### config.mk
export PLATFORM = ihp-sg13g2
export DESIGN_NAME = psk_rx_sequencer
export DESIGN_NICKNAME = d
export VERILOG_FILES = /design/src/rtl/psk_rx_sequencer.sv
export SDC_FILE = /design/constraint.sdc
export NUM_CORES = 1
export LEC_CHECK = 0
export BUFFER_PORTS_ARGS = -buffer_cell sg13g2_buf_4
export CAP_MARGIN = 40
export CORE_MARGIN = 20
export CORE_UTILIZATION = 35
export DETAILED_ROUTE_END_ITERATION = 10
export PLACE_DENSITY = 0.58
export SLEW_MARGIN = 30
export SYNTH_ARGS = -nofsm -noshare
export SYNTH_HDL_FRONTEND = slang
export SYNTH_SLANG_ARGS = --single-unit
### constraint.sdc
create_clock -name clk_16M384 -period 2.8 [get_ports clk_16M384]
set_input_delay 0 -clock clk_16M384 [delete_from_list [all_inputs] [get_ports clk_16M384]]
set_output_delay 0 -clock clk_16M384 [all_outputs]
set_load 0.01 [all_outputs]
### src/rtl/psk_rx_sequencer.sv
// Bring-up and supervision sequencer for the PSK Rx demodulator: reset hold,
// wide-loop acquisition, narrow-loop tracking, and a valid-strobe watchdog with bounded retries.
module psk_rx_sequencer #(
  parameter int RST_CYC     = 16,
  parameter int ACQ_SYMS    = 64,
  parameter int VLD_TIMEOUT = 256,
  parameter int ACQ_SHIFT   = 1,
  parameter int TRK_SHIFT   = 3,
  parameter int MAX_RETRY   = 3
) (
  input  logic       clk_16M384,
  input  logic       rst_16M384,
  input  logic       start,
  input  logic       stop,
  input  logic       cfg_bpsk,
  input  logic [3:0] cfg_mode,
  input  logic       rx_vld,
  output logic       rx_rst,
  output logic       is_bpsk,
  output logic [3:0] FEEDBACK_SHIFT,
  output logic [3:0] MODE_CTRL,
  output logic [2:0] state,
  output logic       locked,
  output logic       fail,
  output logic [3:0] retry_cnt
);

  localparam int RW = $clog2(RST_CYC + 1);
  localparam int SW = $clog2(ACQ_SYMS + 1);
  localparam int WW = $clog2(VLD_TIMEOUT + 1);

  localparam logic [RW-1:0] RST_LAST  = RW'(RST_CYC - 1);
  localparam logic [SW-1:0] SYM_LAST  = SW'(ACQ_SYMS - 1);
  localparam logic [WW-1:0] WD_LAST   = WW'(VLD_TIMEOUT - 1);
  localparam logic [3:0]    MAX_R     = 4'(MAX_RETRY);
  localparam logic [3:0]    ACQ_GAIN  = 4'(ACQ_SHIFT);
  localparam logic [3:0]    TRK_GAIN  = 4'(TRK_SHIFT);

  typedef enum logic [2:0] {
    S_IDLE  = 3'd0,
    S_RESET = 3'd1,
    S_ACQ   = 3'd2,
    S_TRACK = 3'd3,
    S_FAIL  = 3'd4
  } state_t;

  state_t        state_reg, state_next;
  logic [RW-1:0] rst_cnt_reg, rst_cnt_next;
  logic [SW-1:0] sym_cnt_reg, sym_cnt_next;
  logic [WW-1:0] wd_cnt_reg, wd_cnt_next;
  logic [3:0]    retry_reg, retry_next;
  logic          is_bpsk_reg, is_bpsk_next;
  logic [3:0]    mode_reg, mode_next;
  logic          rx_rst_reg, locked_reg, fail_reg;
  logic [3:0]    fb_shift_reg;
  logic          watching;
  logic          timeout;
  logic [3:0]    retry_inc;

  assign watching  = (state_reg == S_ACQ) || (state_reg == S_TRACK);
  assign timeout   = watching && !rx_vld && (wd_cnt_reg == WD_LAST);
  assign retry_inc = (retry_reg == 4'hf) ? 4'hf : retry_reg + 4'd1;

  always_comb begin
    state_next   = state_reg;
    rst_cnt_next = rst_cnt_reg;
    sym_cnt_next = sym_cnt_reg;
    retry_next   = retry_reg;
    is_bpsk_next = is_bpsk_reg;
    mode_next    = mode_reg;
    wd_cnt_next  = '0;
    if (watching) begin
      wd_cnt_next = rx_vld ? '0 : wd_cnt_reg + 1'b1;
    end

    if (stop) begin
      state_next   = S_IDLE;
      rst_cnt_next = '0;
      sym_cnt_next = '0;
    end else begin
      case (state_reg)
        S_IDLE, S_FAIL: begin
          if (start) begin
            is_bpsk_next = cfg_bpsk;
            mode_next    = cfg_mode;
            retry_next   = 4'd0;
            rst_cnt_next = '0;
            sym_cnt_next = '0;
            state_next   = S_RESET;
          end
        end
        S_RESET: begin
          if (rst_cnt_reg == RST_LAST) begin
            rst_cnt_next = '0;
            sym_cnt_next = '0;
            state_next   = S_ACQ;
          end else begin
            rst_cnt_next = rst_cnt_reg + 1'b1;
          end
        end
        S_ACQ, S_TRACK: begin
          if (timeout) begin
            retry_next   = retry_inc;
            sym_cnt_next = '0;
            rst_cnt_next = '0;
            state_next   = (retry_inc < MAX_R) ? S_RESET : S_FAIL;
          end else if (rx_vld && state_reg == S_ACQ) begin
            if (sym_cnt_reg == SYM_LAST) begin
              sym_cnt_next = '0;
              state_next   = S_TRACK;
            end else begin
              sym_cnt_next = sym_cnt_reg + 1'b1;
            end
          end
        end
        default: state_next = S_IDLE;
      endcase
    end

    // Watchdog restarts on every state entry.
    if (state_next != state_reg) begin
      wd_cnt_next = '0;
    end
  end

  // Rx-facing outputs are decoded from the next state so they change with the state register.
  always_ff @(posedge clk_16M384) begin
    if (rst_16M384) begin
      state_reg    <= S_IDLE;
      rst_cnt_reg  <= '0;
      sym_cnt_reg  <= '0;
      wd_cnt_reg   <= '0;
      retry_reg    <= 4'd0;
      is_bpsk_reg  <= 1'b1;
      mode_reg     <= 4'd0;
      rx_rst_reg   <= 1'b1;
      locked_reg   <= 1'b0;
      fail_reg     <= 1'b0;
      fb_shift_reg <= ACQ_GAIN;
    end else begin
      state_reg    <= state_next;
      rst_cnt_reg  <= rst_cnt_next;
      sym_cnt_reg  <= sym_cnt_next;
      wd_cnt_reg   <= wd_cnt_next;
      retry_reg    <= retry_next;
      is_bpsk_reg  <= is_bpsk_next;
      mode_reg     <= mode_next;
      rx_rst_reg   <= (state_next != S_ACQ) && (state_next != S_TRACK);
      locked_reg   <= (state_next == S_TRACK);
      fail_reg     <= (state_next == S_FAIL);
      fb_shift_reg <= (state_next == S_TRACK) ? TRK_GAIN : ACQ_GAIN;
    end
  end

  assign state          = state_reg;
  assign rx_rst         = rx_rst_reg;
  assign is_bpsk        = is_bpsk_reg;
  assign FEEDBACK_SHIFT = fb_shift_reg;
  assign MODE_CTRL      = mode_reg;
  assign locked         = locked_reg;
  assign fail           = fail_reg;
  assign retry_cnt      = retry_reg;

endmodule

After elaboration in Yosys (flattened, before gate mapping)
Index checks and enable logic that the tools add are counted.
{ "totals": {"regBits": 40, "inputBits": 10, "output_inout_bits": 19, "elab_cells": 75} }
{ "op_classes": {"magnitude_cmp": 1, "n_reduce_logical": 17, "add_sub_neg": 4, "bitwise": 2, "muxes": 23, "n_eq_ne": 17} }
{ "ops": {"columns": ["cell", "count"], "rows": [
  ["$mux W7", 5],
  ["$mux W3", 7],
  ["$pmux W7 S3", 1],
  ["$mux W5", 3],
  ["$pmux W5 S3", 1],
  ["$mux W4", 3],
  ["$add A9 B1 Y9 const B", 1],
  ["$eq A3 B2 Y1 const B", 3],
  ["$eq A9 B8 Y1 const B", 1],
  ["$pmux W3 S3", 1],
  ["$pmux W4 S2", 1],
  ["$reduce_and A4 Y1", 2],
  ["$add A7 B1 Y7 const B", 1],
  ["$eq A7 B6 Y1 const B", 1],
  ["$eq A3 B3 Y1 const B", 2],
  ["$ne A2 B2 Y1 const B", 3],
  ["$ne A3 B2 Y1 const B", 2],
  ["$reduce_and A3 Y1", 2],
  ["$reduce_or A2 Y1", 3],
  ["$add A5 B1 Y5 const B", 1],
  ["$eq A5 B4 Y1 const B", 1],
  ["$add A4 B1 Y4 const B", 1],
  ["$eq A4 B4 Y1 const B", 1],
  ["$logic_and A1 B1 Y1", 4],
  ["other kinds (12)", 13]
]} }

Depth between registers and ports, before layout
Gate-level depths: netlist of the first run.
{ "logic_depth": {"word_depth": 9, "depth_mapped": 7, "depth_no_buf": 5} }

Worst setup path after synthesis of the first run
Ideal clock, no wire load.
{ "synth_path": {"path_kind": "flip-flop to flip-flop", "start": "register wd_cnt_reg[0]", "end": "register rst_cnt_reg[3]", "setup_ps": 119, "arrival_time_ps": 966, "path_stages_with_launch": 7, "t_required_ps": 2681, "path_buffers": 1, "slack_ps": 1715, "period_less_slack_ps": 1085, "cell_sequence": "dfrbpq_1 -> nand4_1 -> buf_4 -> nor4_2 -> nor4_2 -> a21o_1 -> a21o_1"} }
{ "synth_between": {"elab_chain_len": 4} }
{ "synth_lines": {"columns": ["item", "line_no", "source"], "rows": [
  ["from (decl)", "50", "logic [WW-1:0] wd_cnt_reg, wd_cnt_next;"],
  ["from (signal assigned)", "144", "wd_cnt_reg <= wd_cnt_next;"],
  ["$eq A9 B8 Y1", "61", "assign timeout = watching && !rx_vld && (wd_cnt_reg == WD_LAST);"],
  ["$logic_and A1 B1 Y1", "61", null],
  ["$ne A2 B2 Y1 (no source line)", null, null],
  ["$reduce_and A3 Y1 (no source line)", null, null],
  ["to (signal assigned)", "142", "rst_cnt_reg <= rst_cnt_next;"],
  ["to (decl)", "48", "logic [RW-1:0] rst_cnt_reg, rst_cnt_next;"]
]} }
Every way passes these cells.
A chain may end at the register's enable or synchronous reset.

Worst setup path after layout of the first run
Same ends and word-level chain as after synthesis.

==> reports/qor.yml, run 1 <==
worst_hold_path:
  hold_class: "primary input to flip-flop"
  hp-start: "start"
floorplanning:
  die_area_um2: 18900
  io_pins: 29
  die_w_um: 138
  tap_cells: 0
  start_util_pct: 36.2
  design.core.area_um2: 9210
  die_y_um: 138
  num_rows: 25
logic_synthesis:
  yosys_most_used_dff: "dfrbpq_1"
  netlist_area_um2: 3340
  ys_ff_latch: 35
  synth_top_area_cell: "dfrbpq_1"
  synth_cell_type_count: 31
  synth-seq-area-share_pct: 51.4
  yosys-top-cells-area: "dfrbpq_1 (51%), nand2_1 (5.0%), a21oi_1 (4.6%)"
  synthDominantCellAreaShare_pct: 51.4
  synth.avg_cell_area_um2: 16.2
  yosys_warnings: 1
  synth_common_cells: "dfrbpq_1 (35), nand2_1 (23), nor2_1 (19), a21oi_1 (17)"
  yosysMostFrequentCell: "dfrbpq_1"
  netlist_instances: 206
routing:
  drtIter0Drc: 90
  drc: 0
  drt_pass1_iterations: 4
  vias: 1523
  vias_per_cell: 5.48
  wl_per_cell_um: 20.7
  antenna_left: 0
  routed_wl_um: 5750
clock_network:
  htree_levels: 3
  cts_setup_buffers: 0
  cts_resized: 0
  root_buffer: "buf_4"
  cts_tree: "done"
  path_clk_slew_ns: 0.04
  clock_path_buffers: 2
  cts_buffers: 9
  cts.sinks: 35
  clk_latency_ns: 0.24
  ctsHoldBuffers: 5
job:
  drv_cap: 0
timing:
  setup_viol: 0
  relSlewSlack_pct: 83.3
  drv_fanout: 0
  layout_min_cycle_time_ns: 1.47
  tns_ns: 0
  fmax_mhz: 680
  finalCritPeriodShare_pct: 52.5
  worst_slew_pin_slew_ns: 0.419
  fin_skew_ns: 0.00867
  drv_slew: 0
  final_hold_viol_count: 0
  rsz0062_at_grt: "false"
critical_path:
  cp-end-kind: "flip-flop"
  crit_type: "flip-flop to flip-flop"
  rr_startpoint: "wd_cnt_reg[0]$_SDFF_PP0_"
  critical_path.cell_chain: "nand4_1 -> nor4_2 -> nor4_2 -> a21o_1 -> a21o_1"
  slowest_stage: "nor4_2"
  cp-start-kind: "flip-flop"
  cp.arrival_ns: 1.60
  path_max_fanout: 7
  slowest_delay_ns: 0.41
  required_ns: 2.93
  crit_start: "wd_cnt_reg[0]$_SDFF_PP0_"
global_route:
  grt_max_degree: 9
  grt_antenna_before_repair: 0
  grt_remaining_overflow: 0
  grt_pass1_wl_um: 9320
  track_usage_pct: 4.50
  grt_pass1_vias: 1580
final_layout:
  nets: 285
  drive_above_1_share_pct: 14.0
  antenna_cells: 0
  final_cell_area_um2: 4120
  largest_reg_flops: 9
  syn_to_final_growth_pct: 23.4
  nFillCells: 561
pwr:
  ir_worst_vdd_uv: 1490
  p_leak_nw: 335
  powerDensity_nw_per_um2: 236
run_status:
  status: "completed"
placed_design:
  dp_hpwl_um: 4320
  place_area_um2: 3880
  io_buffers: 25
  place.gp.congestion: 0.501
[layer usage]
layer,wire length (µm),track usage [%],vias to the layer above
Metal1,-,-,838
Metal2,3200,11.5,671
Metal3,2500,6.99,14
Metal4,52,0,0
Metal5,0,0,-
[critical path: cells and delay by family, from the launching register on]
kind            cells  cell delay (ns)
compound gates      2             0.24
simple gates        3             0.89
flops               1             0.23
[cells by family (layout without fill, tap and decap cells)]
group,after synthesis,in the layout,synth area share (%)
AOI/OAI and AO/OA,40,40,12.1
other,2,38,0.435
muxes,1,1,0.544
buffers and inverters,18,54,4.19
DFF,35,35,51.4
and+or+nand+nor,102,102,27.8
xor gates and xnor gates,8,8,3.48
[report_power, final]
part | switching (mW) | internal [mW]
combinational | 0.0254 | 0.0210
sequential | 0.00229 | 0.676
clock | 0.123 | 0.123
[stage by stage]
stage | std cells | utilization (%) | total power, mW | setup WS [ns] | hold slack, ns
floorplan | 242 | - | 0.712 | 1.72 | 0.103
global placement | 259 | 42.1 | 0.728 | 1.39 | 0.153
detailed placement | 259 | 42.1 | 0.728 | 1.32 | 0.152
CTS | 278 | 44.7 | 0.977 | 1.32 | 0.00186
global route | 278 | 44.7 | 1.00 | 1.19 | 0.00674
finish | 278 | 44.7 | 0.971 | 1.33 | 0.0100
[final cells by class]
class,instances,area [µm²],area share (%)
multi-input combinational,151,1470,35.6
clock buffer,9,131,3.17
timing repair buffer,32,459,11.1
inverter,8,43.5,1.06
tie,38,276,6.70
clock inverter,5,27.2,0.661
sequential,35,1710,41.6
[layout by cell type, fill, tap and decap left out, types with 3 or more instances in the layout]
cell	instances
or2_1	3
nand2b_1	9
buf_4	34
a21oi_1	17
o21ai_1	12
dlygate4sd3_1	5
nor2b_1	6
dfrbpq_1	35
and2_1	8
nand3_1	4
nand4_1	5
tiehi	36
inv_1	13
nor3_1	12
a221oi_1	3
a21o_1	6
nor4_2	3
nor2_1	19
xnor2_1	4
nand2_1	23
xor2_1	4
nor4_1	3
[worst paths after layout]
kind         cells past startpoint                           to  slack [ns]
max reg2reg                      5  rst_cnt_reg[3]$_SDFFE_PP0P_        1.33
min reg2reg                      1  rst_cnt_reg[4]$_SDFFE_PP0P_        0.28
min                              4          state[2]$_SDFF_PP0_        0.01
max                              5  rst_cnt_reg[3]$_SDFFE_PP0P_        1.33
(Power assumes the default switching activity.)
==> inputs of run 2 (changes only) <==
Settings changed: ABC_AREA set to 1, PLACE_DENSITY 0.58 to 0.6.
Clock period 2.8 ns to 1.3 ns, I/O delays scaled along.
==> run 2 against run 1 <==
The run now ends with negative setup slack unresolved. Critical path type unchanged. Synthesized cell count is 11% higher. Combinational power rose to 3.5 times the previous value. Sequential cell count is the same. Via count up 2.2%. Routed wire length fell by 1.2%. Highest routed layer unchanged. Largest power group unchanged. Critical path depth up 7. Area after synthesis down 0.27%. Count of clock-buffer cells in the layout grew 2. Non-clock buffer count rose by 29.
==> reports/qor.yml, run 2 <==
run_status:
  status: "finished, violations left"  # was completed
  violations: "negative setup slack"
timing:
  setup_ws_ns: -0.00562  # was 1.33 ns
  finalCritPeriodShare_pct: 100  # was 52.5%
  rsz0062_at_grt: "true"  # was false
  fin_skew_ns: 0.00563  # was 0.00867 ns
  fmax_mhz: 766  # was 680 MHz
  final_hold_viol_count: 0  # unchanged
  drv_slew: 0  # unchanged
  drv_fanout: 0  # unchanged
  worst_slew_pin_slew_ns: 0.184  # was 0.419 ns
  layout_min_cycle_time_ns: 1.31  # was 1.47 ns
  setup_viol: 1  # was 0
  tns_ns: -0.00562  # was 0 ns
  relSlewSlack_pct: 92.7  # was 83.3%
floorplanning:
  io_pins: 29  # unchanged
  die_w_um: 138  # about the same
  die_y_um: 138  # about the same
  design.core.area_um2: 9160  # was 9210 µm²
  start_util_pct: 36.3  # was 36.2%
  num_rows: 25  # unchanged
  die_area_um2: 18900  # about the same
  tap_cells: 0  # unchanged
critical_path:
  required_ns: 1.40  # was 2.93 ns
  crit_type: "flip-flop to flip-flop"  # unchanged
  cp.arrival_ns: 1.41  # was 1.60 ns
  rr_startpoint: "wd_cnt_reg[1]$_SDFF_PP0_"  # was wd_cnt_reg[0]$_SDFF_PP0_
  rrSetupSlack_ns: -0.006  # was 1.33 ns
  cp-end-kind: "flip-flop"  # unchanged
  reg2reg_depth: 12  # was 5
  cp-start-kind: "flip-flop"  # unchanged
  path_max_fanout: 4  # was 7
  r2r_end: "sym_cnt_reg[1]$_SDFFE_PP0P_"  # was rst_cnt_reg[3]$_SDFFE_PP0P_
clock_network:
  clk_latency_ns: 0.23  # was 0.24 ns
  cts.sinks: 35  # unchanged
  root_buffer: "buf_4"  # unchanged
  cts_buffers: 9  # unchanged
  clock_path_buffers: 2  # unchanged
  htree_levels: 3  # unchanged
  path_clk_slew_ns: 0.04  # about the same
  cts_tree: "done"  # unchanged
global_route:
  grt_max_degree: 9  # unchanged
  grt_pass1_vias: 1603  # was 1580
  track_usage_pct: 4.27  # was 4.50%
  grt_pass1_wl_um: 9060  # was 9320 µm
  grt_antenna_before_repair: 0  # unchanged
  grt_remaining_overflow: 0  # unchanged
placed_design:
  place.gp.congestion: 0.519  # was 0.501
  place_area_um2: 4060  # was 3880 µm²
  io_buffers: 25  # unchanged
  dp_hpwl_um: 4190  # was 4320 µm
logic_synthesis:
  synth.avg_cell_area_um2: 14.6  # was 16.2 µm²
  yosys-top-cells-area: "dfrbpq_1 (52%), nand2_1 (6.3%), a21oi_1 (6.3%)"  # was dfrbpq_1 (51%), nand2_1 (5.0%), a21oi_1 (4.6%)
  synth_common_cells: "dfrbpq_1 (35), inv_1 (35), nand2_1 (29), nor2_1 (28), a21oi_1 (23)"  # was dfrbpq_1 (35), nand2_1 (23), nor2_1 (19), a21oi_1 (17)
  ys_ff_latch: 35  # unchanged
  synth_top_area_cell: "dfrbpq_1"  # unchanged
  netlist_area_um2: 3330  # was 3340 µm²
  netlist_instances: 228  # was 206
  yosys_warnings: 1  # unchanged
  synthDominantCellAreaShare_pct: 51.5  # was 51.4%
  yosys_most_used_dff: "dfrbpq_1"  # unchanged
  synth-seq-area-share_pct: 51.5  # was 51.4%
  synth_cell_type_count: 26  # was 31
final_layout:
  final_cell_mix: "inv_1 (38), tiehi (36), buf_4 (34)"  # was tiehi (36), dfrbpq_1 (35), buf_4 (34)
  drive_above_1_share_pct: 21.6  # was 14.0%
  largest_reg_flops: 9  # unchanged
  final_cell_area_um2: 4530  # was 4120 µm²
  syn_to_final_growth_pct: 36.3  # was 23.4%
  nets: 339  # was 285
  final_common_cell: "inv_1"  # was tiehi
  antenna_cells: 0  # unchanged
job:
  drv_cap: 0  # unchanged
worst_hold_path:
  worstHoldPathCells: 4  # unchanged
  hold_class: "primary input to flip-flop"  # unchanged
  hold_end: "wd_cnt_reg[8]$_SDFF_PP0_"  # was state[2]$_SDFF_PP0_
  hp-start: "rx_vld"  # was start
routing:
  drc: 0  # unchanged
  vias_per_cell: 4.66  # was 5.48
  wl_per_cell_um: 17.0  # was 20.7 µm
  vias: 1557  # was 1523
  drt_pass1_iterations: 4  # unchanged
  routed_wl_um: 5680  # was 5750 µm
  drtIter0Drc: 66  # was 90
  antenna_left: 0  # unchanged
pwr:
  powerDensity_nw_per_um2: 485  # was 236 nW/µm²
  ir_worst_vdd_uv: 4440  # was 1490 µV
  p_leak_nw: 310  # was 335 nW
## run 2: cell count changes after synthesis, moves of 5 or more
cell,change
inv_1,+27
nand3_1,+5
nor2b_1,+7
nor2_1,+9
a21oi_1,+6
and2_1,-7
nand2_2,+5
nand2_1,+6
nor3_1,-5
a21o_1,-5
## run 2: routing by layer
metal / track usage (%) / share of wire, % / wire length, µm
Metal4: 0 / 2.4 / 139
Metal2: 10.4 / 53 / 3020
Metal3: 7.04 / 44 / 2520
Metal5: 0 / 0 / 0
## run 2: repair_timing
| action | 4_1_cts | 5_1_grt |
|---|---|---|
| resized for setup | 9 | 16 |
| endpoints found under the hold margin | 9 | 0 |
| setup buffers | 6 | 2 |
| pin swaps | 0 | 5 |
| hold buffers | 8 | 0 |
| setup endpoints to repair | 5 | 21 |
| cloned | 0 | 0 |
## run 2: power by group
group	internal (mW)	total, mW	switching [mW]
Sequential	1.47	1.48	0.00992
Combinational	0.0811	0.163	0.0817
Clock	0.282	0.554	0.271
## run 2: cell families (layout without fill, tap and decap cells)
group           Yosys count  after routing  synth area share [%]
simple gates            107            107                  27.3
buf+inv                  42            112                  7.96
compound gates           35             35                  9.70
flops                    35             35                  51.5
xor+xnor                  7              7                  3.05
other cells               2             38                 0.436
## run 2: cell type report
| cell class | instances | area, µm² |
|---|---|---|
| Clock buffer | 11 | 145 |
| Clock inverter | 5 | 27.2 |
| Fill cell | 558 | 4630 |
| Inverter | 35 | 194 |
| Multi-Input combinational cell | 149 | 1410 |
| Sequential cell | 35 | 1720 |
| Tie cell | 38 | 276 |
| Timing Repair Buffer | 61 | 766 |
## run 2: worst max path at each step
stage | endpoint | slack (ns) | from | depth (start not counted)
CTS | sym_cnt_reg[0]$_SDFFE_PP0P_ | -0.007 | wd_cnt_reg[2]$_SDFF_PP0_ | 12
global route | sym_cnt_reg[2]$_SDFFE_PP0P_ | -0.11 | wd_cnt_reg[1]$_SDFF_PP0_ | 12
detailed placement | sym_cnt_reg[3]$_SDFFE_PP0P_ | -0.009 | wd_cnt_reg[2]$_SDFF_PP0_ | 12
global placement | sym_cnt_reg[0]$_SDFFE_PP0P_ | 0.02 | wd_cnt_reg[2]$_SDFF_PP0_ | 12
floorplan | retry_cnt[1]$_SDFFE_PP0P_ | -0.06 | wd_cnt_reg[1]$_SDFF_PP0_ | 10
finish | sym_cnt_reg[1]$_SDFFE_PP0P_ | -0.006 | wd_cnt_reg[1]$_SDFF_PP0_ | 12
## run 2: worst max-delay path, cell delays in order (launching register included)
cell and delay (ns):
dfrbpq_2 0.19, nand2_2 0.06, nor3_2 0.08, nand3_1 0.12
nor3_2 0.10, nand3_1 0.13, buf_2 0.11, nand3_1 0.05
nand2_2 0.10, buf_8 0.11, nand2b_1 0.04, nand2_1 0.05
nor2_1 0.05
## run 2: per-stage QoR
step                cells  setup slack [ns]  hold WS (ns)  util [%]  power (mW)
floorplan             264           -0.0614        0.0527         -        1.58
global placement      302            0.0218         0.159      44.3        1.63
detailed placement    302          -0.00922         0.158      44.3        1.63
CTS                   332          -0.00691       0.00391      48.6        2.22
global route          334            -0.112     0.0000805      49.5        2.29
finish                334          -0.00562        0.0118      49.5        2.20
